[src/rtl/coin_credit_fsm.sv]
// Coin credit controller: synchronises coin switches, accumulates credit,
// vends at a fixed price and pays change or refunds on cancel.
module coin_credit_fsm #(
    parameter int                          N_COIN      = 4,
    parameter int                          COIN_W      = 8,
    parameter logic [N_COIN*COIN_W-1:0]    COIN_VALUES = 32'h64_32_0A_05,
    parameter int                          CREDIT_W    = 10,
    parameter int                          PRICE       = 120,
    parameter int                          MAX_CREDIT  = 500,
    parameter int                          SYNC_STAGES = 2
) (
    input  logic                CLOCK_50,
    input  logic                reset,
    input  logic [N_COIN-1:0]   coin_in,
    input  logic                vend_req,
    input  logic                cancel,
    output logic [CREDIT_W-1:0] credit,
    output logic                vend,
    output logic                change_valid,
    output logic [CREDIT_W-1:0] change_amt,
    output logic                coin_reject,
    output logic [1:0]          fsm_state
);

    localparam logic [1:0] IDLE   = 2'd0;
    localparam logic [1:0] ACCUM  = 2'd1;
    localparam logic [1:0] VEND   = 2'd2;
    localparam logic [1:0] CHANGE = 2'd3;

    localparam int                  WARM_W    = $clog2(SYNC_STAGES + 2);
    localparam logic [WARM_W-1:0]   WARM_DONE = WARM_W'(SYNC_STAGES + 1);
    localparam logic [WARM_W-1:0]   WARM_ONE  = WARM_W'(1);
    localparam logic [CREDIT_W:0]   MAX_EXT   = (CREDIT_W + 1)'(MAX_CREDIT);
    localparam logic [CREDIT_W-1:0] PRICE_C   = CREDIT_W'(PRICE);
    localparam logic [N_COIN-1:0]   BIT0      = N_COIN'(1);

    logic [SYNC_STAGES-1:0][N_COIN-1:0] sync_q;
    logic [N_COIN-1:0]                  prev_q;
    logic [WARM_W-1:0]                  warm_q;

    logic [1:0]          state_q, state_d;
    logic [CREDIT_W-1:0] credit_q, credit_d;
    logic                vend_q, vend_d;
    logic                changeValid_q, changeValid_d;
    logic [CREDIT_W-1:0] changeAmt_q, changeAmt_d;
    logic                coinReject_q, coinReject_d;

    logic [N_COIN-1:0]   edges;
    logic [N_COIN-1:0]   selMask;
    logic [COIN_W-1:0]   selValue;
    logic [CREDIT_W:0]   sum;
    logic                coinWindow;
    logic                accept;

    // Edges stay masked until the synchroniser has refilled after reset, so a
    // switch already high at reset release never counts as a deposit.
    always_ff @(posedge CLOCK_50 or posedge reset) begin
        if (reset) begin
            sync_q <= '0;
            prev_q <= '0;
            warm_q <= '0;
        end else begin
            sync_q <= {sync_q[SYNC_STAGES-2:0], coin_in};
            prev_q <= sync_q[SYNC_STAGES-1];
            if (warm_q != WARM_DONE) begin
                warm_q <= warm_q + WARM_ONE;
            end
        end
    end

    assign edges = (warm_q == WARM_DONE) ? (sync_q[SYNC_STAGES-1] & ~prev_q) : '0;

    always_comb begin
        selMask  = '0;
        selValue = '0;
        for (int i = N_COIN - 1; i >= 0; i--) begin
            if (edges[i]) begin
                selMask  = BIT0 << i;
                selValue = COIN_VALUES[i*COIN_W +: COIN_W];
            end
        end
    end

    assign sum          = {1'b0, credit_q} + (CREDIT_W + 1)'(selValue);
    assign coinWindow   = ((state_q == IDLE) || (state_q == ACCUM)) && !vend_req && !cancel;
    assign accept       = coinWindow && (|edges) && (sum <= MAX_EXT);
    assign coinReject_d = accept ? |(edges & ~selMask) : |edges;

    always_comb begin
        state_d       = state_q;
        credit_d      = credit_q;
        vend_d        = 1'b0;
        changeValid_d = 1'b0;
        changeAmt_d   = '0;
        case (state_q)
            IDLE: begin
                if (accept) begin
                    credit_d = sum[CREDIT_W-1:0];
                    state_d  = ACCUM;
                end
            end
            ACCUM: begin
                if (cancel) begin
                    state_d       = CHANGE;
                    changeValid_d = 1'b1;
                    changeAmt_d   = credit_q;
                end else if (vend_req && (credit_q >= PRICE_C)) begin
                    state_d = VEND;
                    vend_d  = 1'b1;
                end else if (accept) begin
                    credit_d = sum[CREDIT_W-1:0];
                end
            end
            VEND: begin
                credit_d = credit_q - PRICE_C;
                if (credit_q != PRICE_C) begin
                    state_d       = CHANGE;
                    changeValid_d = 1'b1;
                    changeAmt_d   = credit_q - PRICE_C;
                end else begin
                    state_d = IDLE;
                end
            end
            CHANGE: begin
                credit_d = '0;
                state_d  = IDLE;
            end
            default: state_d = IDLE;
        endcase
    end

    always_ff @(posedge CLOCK_50 or posedge reset) begin
        if (reset) begin
            state_q       <= IDLE;
            credit_q      <= '0;
            vend_q        <= 1'b0;
            changeValid_q <= 1'b0;
            changeAmt_q   <= '0;
            coinReject_q  <= 1'b0;
        end else begin
            state_q       <= state_d;
            credit_q      <= credit_d;
            vend_q        <= vend_d;
            changeValid_q <= changeValid_d;
            changeAmt_q   <= changeAmt_d;
            coinReject_q  <= coinReject_d;
        end
    end

    assign credit       = credit_q;
    assign vend         = vend_q;
    assign change_valid = changeValid_q;
    assign change_amt   = changeAmt_q;
    assign coin_reject  = coinReject_q;
    assign fsm_state    = state_q;

endmodule

[config.mk]
export PLATFORM = asap7
export DESIGN_NAME = coin_credit_fsm
export DESIGN_NICKNAME = d
export VERILOG_FILES = /design/src/rtl/coin_credit_fsm.sv
export SDC_FILE = /design/constraint.sdc
export NUM_CORES = 1
export LEC_CHECK = 0
export ABC_AREA = 1
export BUFFER_PORTS_ARGS = -buffer_cell BUFx4_ASAP7_75t_R
export CAP_MARGIN = 5
export CORE_UTILIZATION = 59
export CORNER = BC
export DETAILED_ROUTE_END_ITERATION = 8
export PLACE_DENSITY = 0.93
export SYNTH_ARGS = -nofsm -noshare
export SYNTH_HDL_FRONTEND = slang
export SYNTH_SLANG_ARGS = --single-unit
[constraint.sdc]
# times in ps, capacitances in fF
create_clock -name CLOCK_50 -period 320 [get_ports CLOCK_50]
set_input_delay 48 -clock CLOCK_50 [delete_from_list [all_inputs] [get_ports CLOCK_50]]
set_output_delay 48 -clock CLOCK_50 [all_outputs]
set_load 5 [all_outputs]
==> impl_metrics.toml, run 1 <==
[status]
status = "finished with violations"
violations = "negative setup slack"

[timing]
fmax_mhz = 3123
final_max_slew_viol_count = 0
finalHoldViolCount = 0
rsz0062_at_grt = "yes"
worst_slack_ps = -0.2563
period_needed_ps = 320.3
tightest_slew_ps = 108.8
fin_skew_ps = 3.818
final-setup-viol-count = 1
slew_headroom_pct = 66.00
fin_crit_sh_pct = 100.1

[drt]
ant_nets = 0
m4_length_um = 88
vias_per_cell = 6.285
m2_length_um = 231
wl_per_cell_um = 1.694
wl_um = 798
vias = 2960
drc = 0
dr.pass1.iters = 4
drt_iter0_drc = 71
wl_m3_um = 458

[placement]
gp_congestion = 0.5927
port_buffers = 32
dpl.hpwl_um = 577.2

[die]
dieArea_um2 = 104.9
num_rows = 30
chipHeight_um = 10.24
initial_utilization_pct = 60.26
coreArea_um2 = 66.48
die_w_um = 10.24
io_pins = 33

[yosys]
syn_inst = 302
syn_avg_cell_area_um2 = 0.1327
synth_ff_type = "DFFASRHQNx1"
synth.distinct_cells = 34
netlist_area_um2 = 40.07
ys_seq_elements = 39
yosysWarningCount = 1
yosysSeqAreaShare_pct = 36.90
async_flop_share_pct = 100.0

[power_and_ir_drop]
total_power_mw = 1.041
seqPwrFrac_pct = 24.9
max-vdd-ir-drop_mv = 4.215
cellLeakagePower_nw = 29.32
p_comb_share_pct = 64.6
clockPowerShare_pct = 10.5
swShare_pct = 48.69
internal_power_mw = 0.5340
power_density_nw_per_um2 = 20270
p_switching_mw = 0.5068

[cts]
cts_buffers = 5
htree_levels = 2
cts_tree = "done"
clock-sinks = 39
root_buffer = "BUFx2"
ctsLongestPathBuffers = 2
clock_latency_ps = 40
clk_pin_slew_worst_paths_ps = 27

[job]
cap_violations = 0

[global_routing]
grtUsageTotal_pct = 8.758
grt_pass1_vias = 2660
grt_overflow = 0
grt_max_degree = 22
grt_pass1_wl_um = 1157

[worst_hold_path]
hold_path.class = "in2reg"

[finish]
insertedDiodeCount = 0
drive_gt1_share_pct = 36.01
finish.utilization_pct = 77.24
area_growth_pct = 28.17
fin_nets = 419

[worst_setup_path]
path_max_fanout = 6
arrival_ps = 346
start_kind = "register"
crit_required_ps = 346
critPathCaptureType = "register"
crit_type = "reg2reg"
-- worst max-delay path: stages (launching register included) --
cell and delay (ps):
DFFASRHQNx1 58, INVx2 13, NAND2x2 19, NOR2x1 18
INVx2 8, OAI21x1 16, NAND2x2 17, OAI21x1 22
NAND2x2 15, AOI21x1 16, BUFx3 20, NOR2x2 9
NAND3x1 9, OAI21x1 19, BUFx6f 20, NAND3x1 9
NAND2x1 9
-- layer usage --
metal | vias to the layer above | GRT usage [%] | share of wire [%]
M4 | 29 | 2.564 | 11
M3 | 198 | 20.36 | 57
M2 | 1627 | 17.39 | 29
M7 | - | 0 | 0
M6 | 0 | 0 | 0
M1 | 1106 | - | -
M5 | 0 | 1.793 | 2.5
-- kinds of logic after synthesis --
family	after synthesis	share of synthesized area, %
AND/OR/NAND/NOR	114	31.22
buffers and inverters	73	9.425
AO/OA/AOI/OAI	66	18.60
flip-flops	39	36.90
XOR/XNOR	8	3.239
adder cells (fa/ha/maj)	1	0.5095
other	1	0.1092
-- worst paths after layout --
check	startpoint	endpoint	slack, ps	cells past startpoint
min in group asynchronous	reset	coin_reject	35	2
worst max register to register	warm_q[0]	credit[4]	-0.3	16
worst max-delay path	warm_q[0]	credit[4]	-0.3	16
worst min register to register	sync_q[2]	sync_q[6]	30	1
max in group asynchronous	reset	credit[0]	218	3
worst min-delay path	coin_in[1]	sync_q[1]	9	1
-- area by class of cell --
type / instances / area, um2
repair buffers: 70 / 6.940
multi-input cells: 189 / 22.28
tie cells: 39 / 1.706
clock buffers: 7 / 0.6707
well taps: 60 / 1.750
clock inverters: 1 / 0.08748
flip-flops and latches: 39 / 14.78
fillers: 264 / 15.13
inverters: 66 / 3.135
-- metrics by stage --
step	setup TNS (ps)	area, um2	instances	hold slack, ps	setup slack (ps)
floorplan	0	41.73	340	30.83	14.66
global placement	0	47.15	437	30.99	8.625
detailed placement	-0.3991	47.15	437	31.73	-0.3991
CTS	0	48.32	449	8.897	0.1284
global route	-65.24	51.35	471	6.660	-9.341
finish	-0.2563	51.35	471	9.448	-0.2563
-- registers in the layout, summed over array words and instances (netlist names) --
register,count
change_amt,10
credit,10
sync_q,8
prev_q,4
fsm_state,2
warm_q,2
change_valid,1
coin_reject,1
vend,1
-- what timing repair did --
| action | in CTS | in global routing |
|---|---|---|
| setup buffers | 4 | 22 |
| pin swaps | 5 | 22 |
| hold buffers | 0 | 0 |
| gates resized for setup | 0 | 12 |
| endpoints found under the setup margin | 8 | 13 |
-- cell usage after synthesis, types with 6 or more instances --
master       count  area share [%]
AOI21x1         13             3.8
NAND3x1         15             6.0
INVx1           51             5.6
AO21x1          12             2.6
NOR2x1          36             7.9
NAND2x2         11             4.0
OAI21x1         23             6.7
NAND2x1         25             5.5
AND2x2           9             2.0
OA21x2           9             2.3
INVx2           13             1.9
XOR2x2           6             2.4
NOR2x2           7             2.5
DFFASRHQNx1     39              37
-- power groups by stage --
stage          Clock [mW]  Combinational [mW]  Sequential (mW)
2_1_floorplan           0               0.512            0.249
3_3_place_gp            0               0.613            0.262
3_5_place_dp            0               0.620            0.263
4_1_cts             0.111               0.623            0.258
5_1_grt             0.115               0.694            0.262
6_report            0.109               0.672            0.259
-- layout by cell type, fill, tap and decap left out, types with 3 or more instances in the layout --
cell type / n
AND2x2: 9
AND3x1: 5
AO21x1: 12
AO32x1: 3
AOI211x1: 3
AOI21x1: 13
BUFx2: 6
BUFx3: 32
BUFx4: 32
BUFx6f: 6
DFFASRHQNx1: 39
INVx1: 51
INVx2: 13
NAND2x1: 23
NAND2x2: 13
NAND3x1: 11
NAND3x2: 5
NOR2x1: 33
NOR2x2: 10
OA21x2: 9
OAI21x1: 23
TIEHIx1: 39
XOR2x2: 6
No activity file was read; power rests on OpenSTA's default activity.
==> run 2: changes to the inputs <==
ABC_AREA = default   (was 1)
BUFFER_PORTS_ARGS = default   (was -buffer_cell BUFx4_ASAP7_75t_R)
CAP_MARGIN = default   (was 5)
CORE_UTILIZATION = 60   (was 59)
DONT_BUFFER_PORTS = 1   (was default)
PLACE_DENSITY = 0.89   (was 0.93)
==> impl_metrics.toml, run 2 <==
[finish]
area_growth_pct = 22.39
drive_gt1_share_pct = 38.46
mostFrequentLayoutCells = "BUFx3, DFFASRHQNx1, TIEHIx1"
finish.utilization_pct = 77.01
design_area_um2 = 45.27
fin_nets = 359
final_common_cell = "BUFx3"
insertedDiodeCount = 0

[power_and_ir_drop]
max-vdd-ir-drop_mv = 4.382
total_power_mw = 0.9520
cellLeakagePower_nw = 24.66
swShare_pct = 45.18
power_density_nw_per_um2 = 21030
seqPwrFrac_pct = 27.8
clockPowerShare_pct = 12.0
p_switching_mw = 0.4302
internal_power_mw = 0.5218
p_comb_share_pct = 60.2

[yosys]
ys_seq_elements = 39
synth.distinct_cells = 50
synth_common_cells = "DFFASRHQNx1, INVx1, AND3x1"
synth_top_cell_by_area = "DFFASRHQNx1"
syn_inst = 260
synth.area.top_cells = "DFFASRHQNx1, INVx1, AND3x1"
syn_avg_cell_area_um2 = 0.1423
yosysTopAreaCellShare_pct = 39.97
synth_ff_type = "DFFASRHQNx1"
netlist_area_um2 = 36.99
async_flop_share_pct = 100.0
yosysWarningCount = 1
synth_most_common_cell = "DFFASRHQNx1"
yosysSeqAreaShare_pct = 39.97

[timing]
tightest_slew_ps = 90.38
final-setup-viol-count = 11
final_max_slew_viol_count = 0
finalHoldViolCount = 0
worst_slack_ps = -20.33
slew_headroom_pct = 71.76
fmax_mhz = 2938
tns_ps = -168.2
rsz0062_at_grt = "yes"
fin_crit_sh_pct = 106.4
period_needed_ps = 340.3
fin_skew_ps = 4.674

[drt]
drt_iter0_drc = 68
wl_um = 768
dr.pass1.iters = 4
drc = 0
vias_per_cell = 6.907
ant_nets = 0
wl_per_cell_um = 1.887
vias = 2811

[worst_setup_path]
cp_slowest_stage_delay_ps = 56
crit_type = "reg2reg"
start_kind = "register"
crit_start = "warm_q[0]"
arrival_ps = 370
crit_required_ps = 349
crit_top_cell = "AO221x1"
r2r-end = "credit[1]"
slowest_stage = "DFFASRHQNx1"
critPathCaptureType = "register"
r2r_slack_ps = -20
crit_chain = "OR2x2 -> OR4x2 -> FAx1 -> BUFx3 -> NOR2x1 -> OA211x2 -> OR3x2 -> AO221x1 -> OR5x1 -> BUFx6f -> NAND2x2 -> AO221x1"
path_max_fanout = 9
r2r-start = "warm_q[0]"
r2r_cells = 12

[cts]
cts_buffers = 5
cts_tree = "done"
clock-sinks = 39
clk_pin_slew_worst_paths_ps = 29
ctsLongestPathBuffers = 2
root_buffer = "BUFx2"
htree_levels = 2
clock_latency_ps = 42

[global_routing]
grtUsageTotal_pct = 9.649
grt_pass1_vias = 2686
grt_max_degree = 40
grt_overflow = 0
grt_pass1_wl_um = 1215

[placement]
gp_congestion = 0.5611
dpl_cell_area_um2 = 43.58
dpl.hpwl_um = 601.4
port_buffers = 0
dp_slack_ps = -13.18

[worst_hold_path]
hold_depth = 1
min_from = "coin_in[0]"
hold_path.class = "in2reg"
hold_end = "sync_q[0]"

[die]
io_pins = 33
num_rows = 28
dieArea_um2 = 97.04
initial_utilization_pct = 62.92
die_w_um = 9.851
chipHeight_um = 9.851
coreArea_um2 = 58.79

[job]
cap_violations = 0

[status]
violations = "negative setup slack"
status = "finished with violations"
## run 2: cell types whose count changed after synthesis, moves of 7 or more
cell,change
AND3x1,+13
AOI21x1,-10
INVx1,-13
INVx2,-9
NAND2x1,-11
NAND2x2,-10
NAND3x1,-11
NOR2x1,-30
OAI21x1,-20
OR3x1,+7
## run 2: stage by stage
stage          hold WS (ps)  cells
3_5_place_dp          32.11    391
6_report              2.646    407
4_1_cts              0.8795    404
2_1_floorplan         30.83    298
3_3_place_gp          31.21    391
5_1_grt            0.009937    407
## run 2: power groups by stage
| stage | clock network [mW] | registers, mW | logic (mW) |
|---|---|---|---|
| finish | 0.114 | 0.265 | 0.573 |
| global route | 0.119 | 0.267 | 0.589 |
| CTS | 0.114 | 0.264 | 0.568 |
| detailed placement | 0 | 0.269 | 0.562 |
| global placement | 0 | 0.267 | 0.552 |
| floorplan | 0 | 0.257 | 0.483 |
## run 2: cell families after synthesis
| group | share of synthesized area [%] |
|---|---|
| simple gates | 24.40 |
| compound gates | 23.14 |
| buf+inv | 7.134 |
| flops | 39.97 |
| xor+xnor | 4.336 |
| fa+ha+maj | 0.9066 |
| other cells | 0.1182 |
## run 2: worst max path at each step
stage,slack [ps],endpoint
final,-20,credit[1]
after global routing,-29,credit[1]
after floorplan,-23,coin_reject
after CTS,-18,credit[1]
after detailed placement,-13,coin_reject
after global placement,-9,coin_reject
## run 2: layout make-up
class                           count  area [um2]
Timing Repair Buffer               52       4.578
Clock buffer                        6      0.5978
Sequential cell                    39       14.78
Fill cell                         273       13.52
Clock inverter                      2      0.1750
Tap cell                           56       1.633
Inverter                           43       1.968
Tie cell                           39       1.706
Multi-Input combinational cell    170       19.83
## run 2: repair_timing
| item | CTS | global route |
|---|---|---|
| hold buffers | 4 | 2 |
| pin swaps | 3 | 2 |
| setup buffers | 1 | 1 |
| hold endpoints to repair | 4 | 2 |
| resized for setup | 2 | 0 |
| setup endpoints to repair | 11 | 11 |
## run 2: worst max-delay path: cells and delay by family (launching register included)
| family | cells | cell delay, ps |
|---|---|---|
| adders and majority gates | 1 | 21 |
| buffers and inverters | 2 | 39 |
| AOI/OAI and AO/OA | 3 | 68 |
| and+or+nand+nor | 6 | 143 |
| DFF | 1 | 56 |
## run 2: per-layer routing
| layer | global-route usage (%) | routed length [um] | share of wire [%] |
|---|---|---|---|
| M2 | 18.15 | 227 | 30 |
| M3 | 22.59 | 428 | 56 |
| M4 | 3.121 | 94 | 12 |
| M5 | 2.515 | 17 | 2.2 |
| M6 | 0 | 0 | 0 |
| M7 | 0 | 0 | 0 |
==> run 3: changes to the inputs <==
ABC_AREA = 1   (was default)
CORE_UTILIZATION = 63   (was 60)
PLACE_DENSITY = 0.92   (was 0.89)
==> impl_metrics.toml, run 3 (same netlist as run 1, synthesis figures left out) <==
[worst_setup_path]
critPathCaptureType = "register"
r2r-end = "credit[7]"
r2r-start = "warm_q[0]"
r2r_slack_ps = 0.8
cp_slowest_stage_delay_ps = 58
path_max_fanout = 6
crit_chain = "INVx2 -> NAND2x2 -> NOR2x2 -> OAI21x1 -> BUFx3 -> NAND2x1 -> NAND2x1 -> AND2x2 -> NOR2x1 -> OAI21x1 -> NAND2x1 -> INVx1 -> NAND2x1 -> OAI21x1 -> BUFx3 -> NAND3x1 -> NAND2x2"
crit_top_cell = "NAND2x1"
crit_type = "reg2reg"
start_kind = "register"
arrival_ps = 346
crit_required_ps = 347
r2r_cells = 17
slowest_stage = "DFFASRHQNx1"

[cts]
root_buffer = "BUFx2"
cts_tree = "done"
clock_latency_ps = 41
htree_levels = 2
ctsLongestPathBuffers = 2
clock-sinks = 39
clk_pin_slew_worst_paths_ps = 29
cts_buffers = 5

[die]
dieArea_um2 = 99.48
coreArea_um2 = 62.15
chipHeight_um = 9.974
io_pins = 33
initial_utilization_pct = 64.46
num_rows = 29
die_w_um = 9.974

[power_and_ir_drop]
p_comb_share_pct = 61.7
cellLeakagePower_nw = 27.15
power_density_nw_per_um2 = 19930
swShare_pct = 51.27
max-vdd-ir-drop_mv = 3.870
seqPwrFrac_pct = 27.4
p_switching_mw = 0.4976
internal_power_mw = 0.4730
clockPowerShare_pct = 10.9

[global_routing]
grtUsageTotal_pct = 9.795
grt_max_degree = 22
grt_overflow = 0
grt_pass1_vias = 2595
grt_pass1_wl_um = 1226

[drt]
ant_nets = 0
drt_iter0_drc = 61
vias_per_cell = 6.212
drc = 0
wl_um = 805
dr.pass1.iters = 4
wl_per_cell_um = 1.781
vias = 2808

[job]
cap_violations = 0

[finish]
finish.utilization_pct = 78.37
area_growth_pct = 21.58
final_common_cell = "INVx1"
fin_nets = 402
insertedDiodeCount = 0
nFillCells = 238
design_area_um2 = 48.71
mostFrequentLayoutCells = "INVx1, BUFx3, DFFASRHQNx1, TIEHIx1, NOR2x1"
drive_gt1_share_pct = 31.98
final_cells = 452

[timing]
fin_skew_ps = 3.984
fmax_mhz = 3133
slew_headroom_pct = 60.24
final-setup-viol-count = 0
rsz0062_at_grt = "yes"
period_needed_ps = 319.2
fin_crit_sh_pct = 99.74
tightest_slew_ps = 127.2
final_max_slew_viol_count = 0
tns_ps = 0
finalHoldViolCount = 0

[worst_hold_path]
hold_end = "sync_q[0]"
hold_depth = 1
min_from = "coin_in[0]"
hold_path.class = "in2reg"

[status]
status = "finished, final reports clean"

[placement]
dpl_cell_area_um2 = 44.15
gp_congestion = 0.5592
dp_cells = 406
dpl.hpwl_um = 588.9
port_buffers = 0
[run 3: cell types whose count changed in the layout (fill, tap and decap cells not counted), moves of 7 or more]
cell / delta
NOR2x1: +30
AOI21x1: +10
OAI21x1: +20
NAND2x1: +10
NAND3x1: +9
NAND2x2: +11
OR3x1: -7
INVx2: +9
AND3x1: -13
INVx1: +13
[run 3: metal layers]
metal / share of wire (%) / global-route usage (%) / wire length, um / vias to the layer above
M7: 0 / 0 / 0 / -
M1: - / - / - / 1072
M6: 0 / 0 / 0 / 0
M2: 31 / 20.34 / 248 / 1535
M3: 53 / 21.23 / 429 / 178
M4: 13 / 3.328 / 102 / 23
M5: 3.0 / 2.571 / 24 / 0
[run 3: layout make-up]
cell class	instances	area (um2)	share of cell area (%)
Clock buffer	6	0.5395	1.107
Clock inverter	2	0.1750	0.3592
Inverter	66	3.135	6.435
Multi-Input combinational cell	189	21.91	44.99
Sequential cell	39	14.78	30.35
Tap cell	58	1.691	3.472
Tie cell	39	1.706	3.502
Timing Repair Buffer	53	4.768	9.787
[run 3: how the worst max path moves through the flow]
stage | startpoint | end | slack [ps] | cells after the start
2_1_floorplan | warm_q[1] | credit[3] | 15 | 15
3_3_place_gp | warm_q[0] | credit[6] | 0.5 | 14
3_5_place_dp | warm_q[1] | credit[6] | -2 | 16
4_1_cts | warm_q[1] | credit[3] | 0.4 | 16
5_1_grt | warm_q[1] | credit[3] | -11 | 16
6_report | warm_q[0] | credit[7] | 0.8 | 17
[run 3: power groups by stage]
stage               combinational, mW  clock (mW)  sequential (mW)
floorplan                       0.512           0            0.249
global placement                0.550           0            0.270
detailed placement              0.557           0            0.271
CTS                             0.569       0.107            0.266
global route                    0.622       0.113            0.269
finish                          0.599       0.106            0.266
[run 3: timing repair]
item	in CTS	in global routing
endpoints found under the setup margin	11	13
setup buffers	8	22
hold endpoints to repair	4	3
pin swaps	6	19
hold buffers	4	3
gates cloned	1	0
gates resized for setup	3	3
[run 3: per-stage QoR]
step / hold slack [ps] / power (mW) / worst slack, ps
after floorplan: 30.83 / 0.7612 / 14.66
after detailed placement: 31.64 / 0.8282 / -2.469
after CTS: 2.216 / 0.9428 / 0.3763
final: 4.260 / 0.9706 / 0.8349
after global routing: 1.437 / 1.004 / -10.58
after global placement: 31.16 / 0.8196 / 0.5371
[run 3: critical path, delay by kind of cell (launching register included)]
family          cells  cell delay (ps)
compound gates      3               52
simple gates       10              130
flops               1               58
buf+inv             4               60
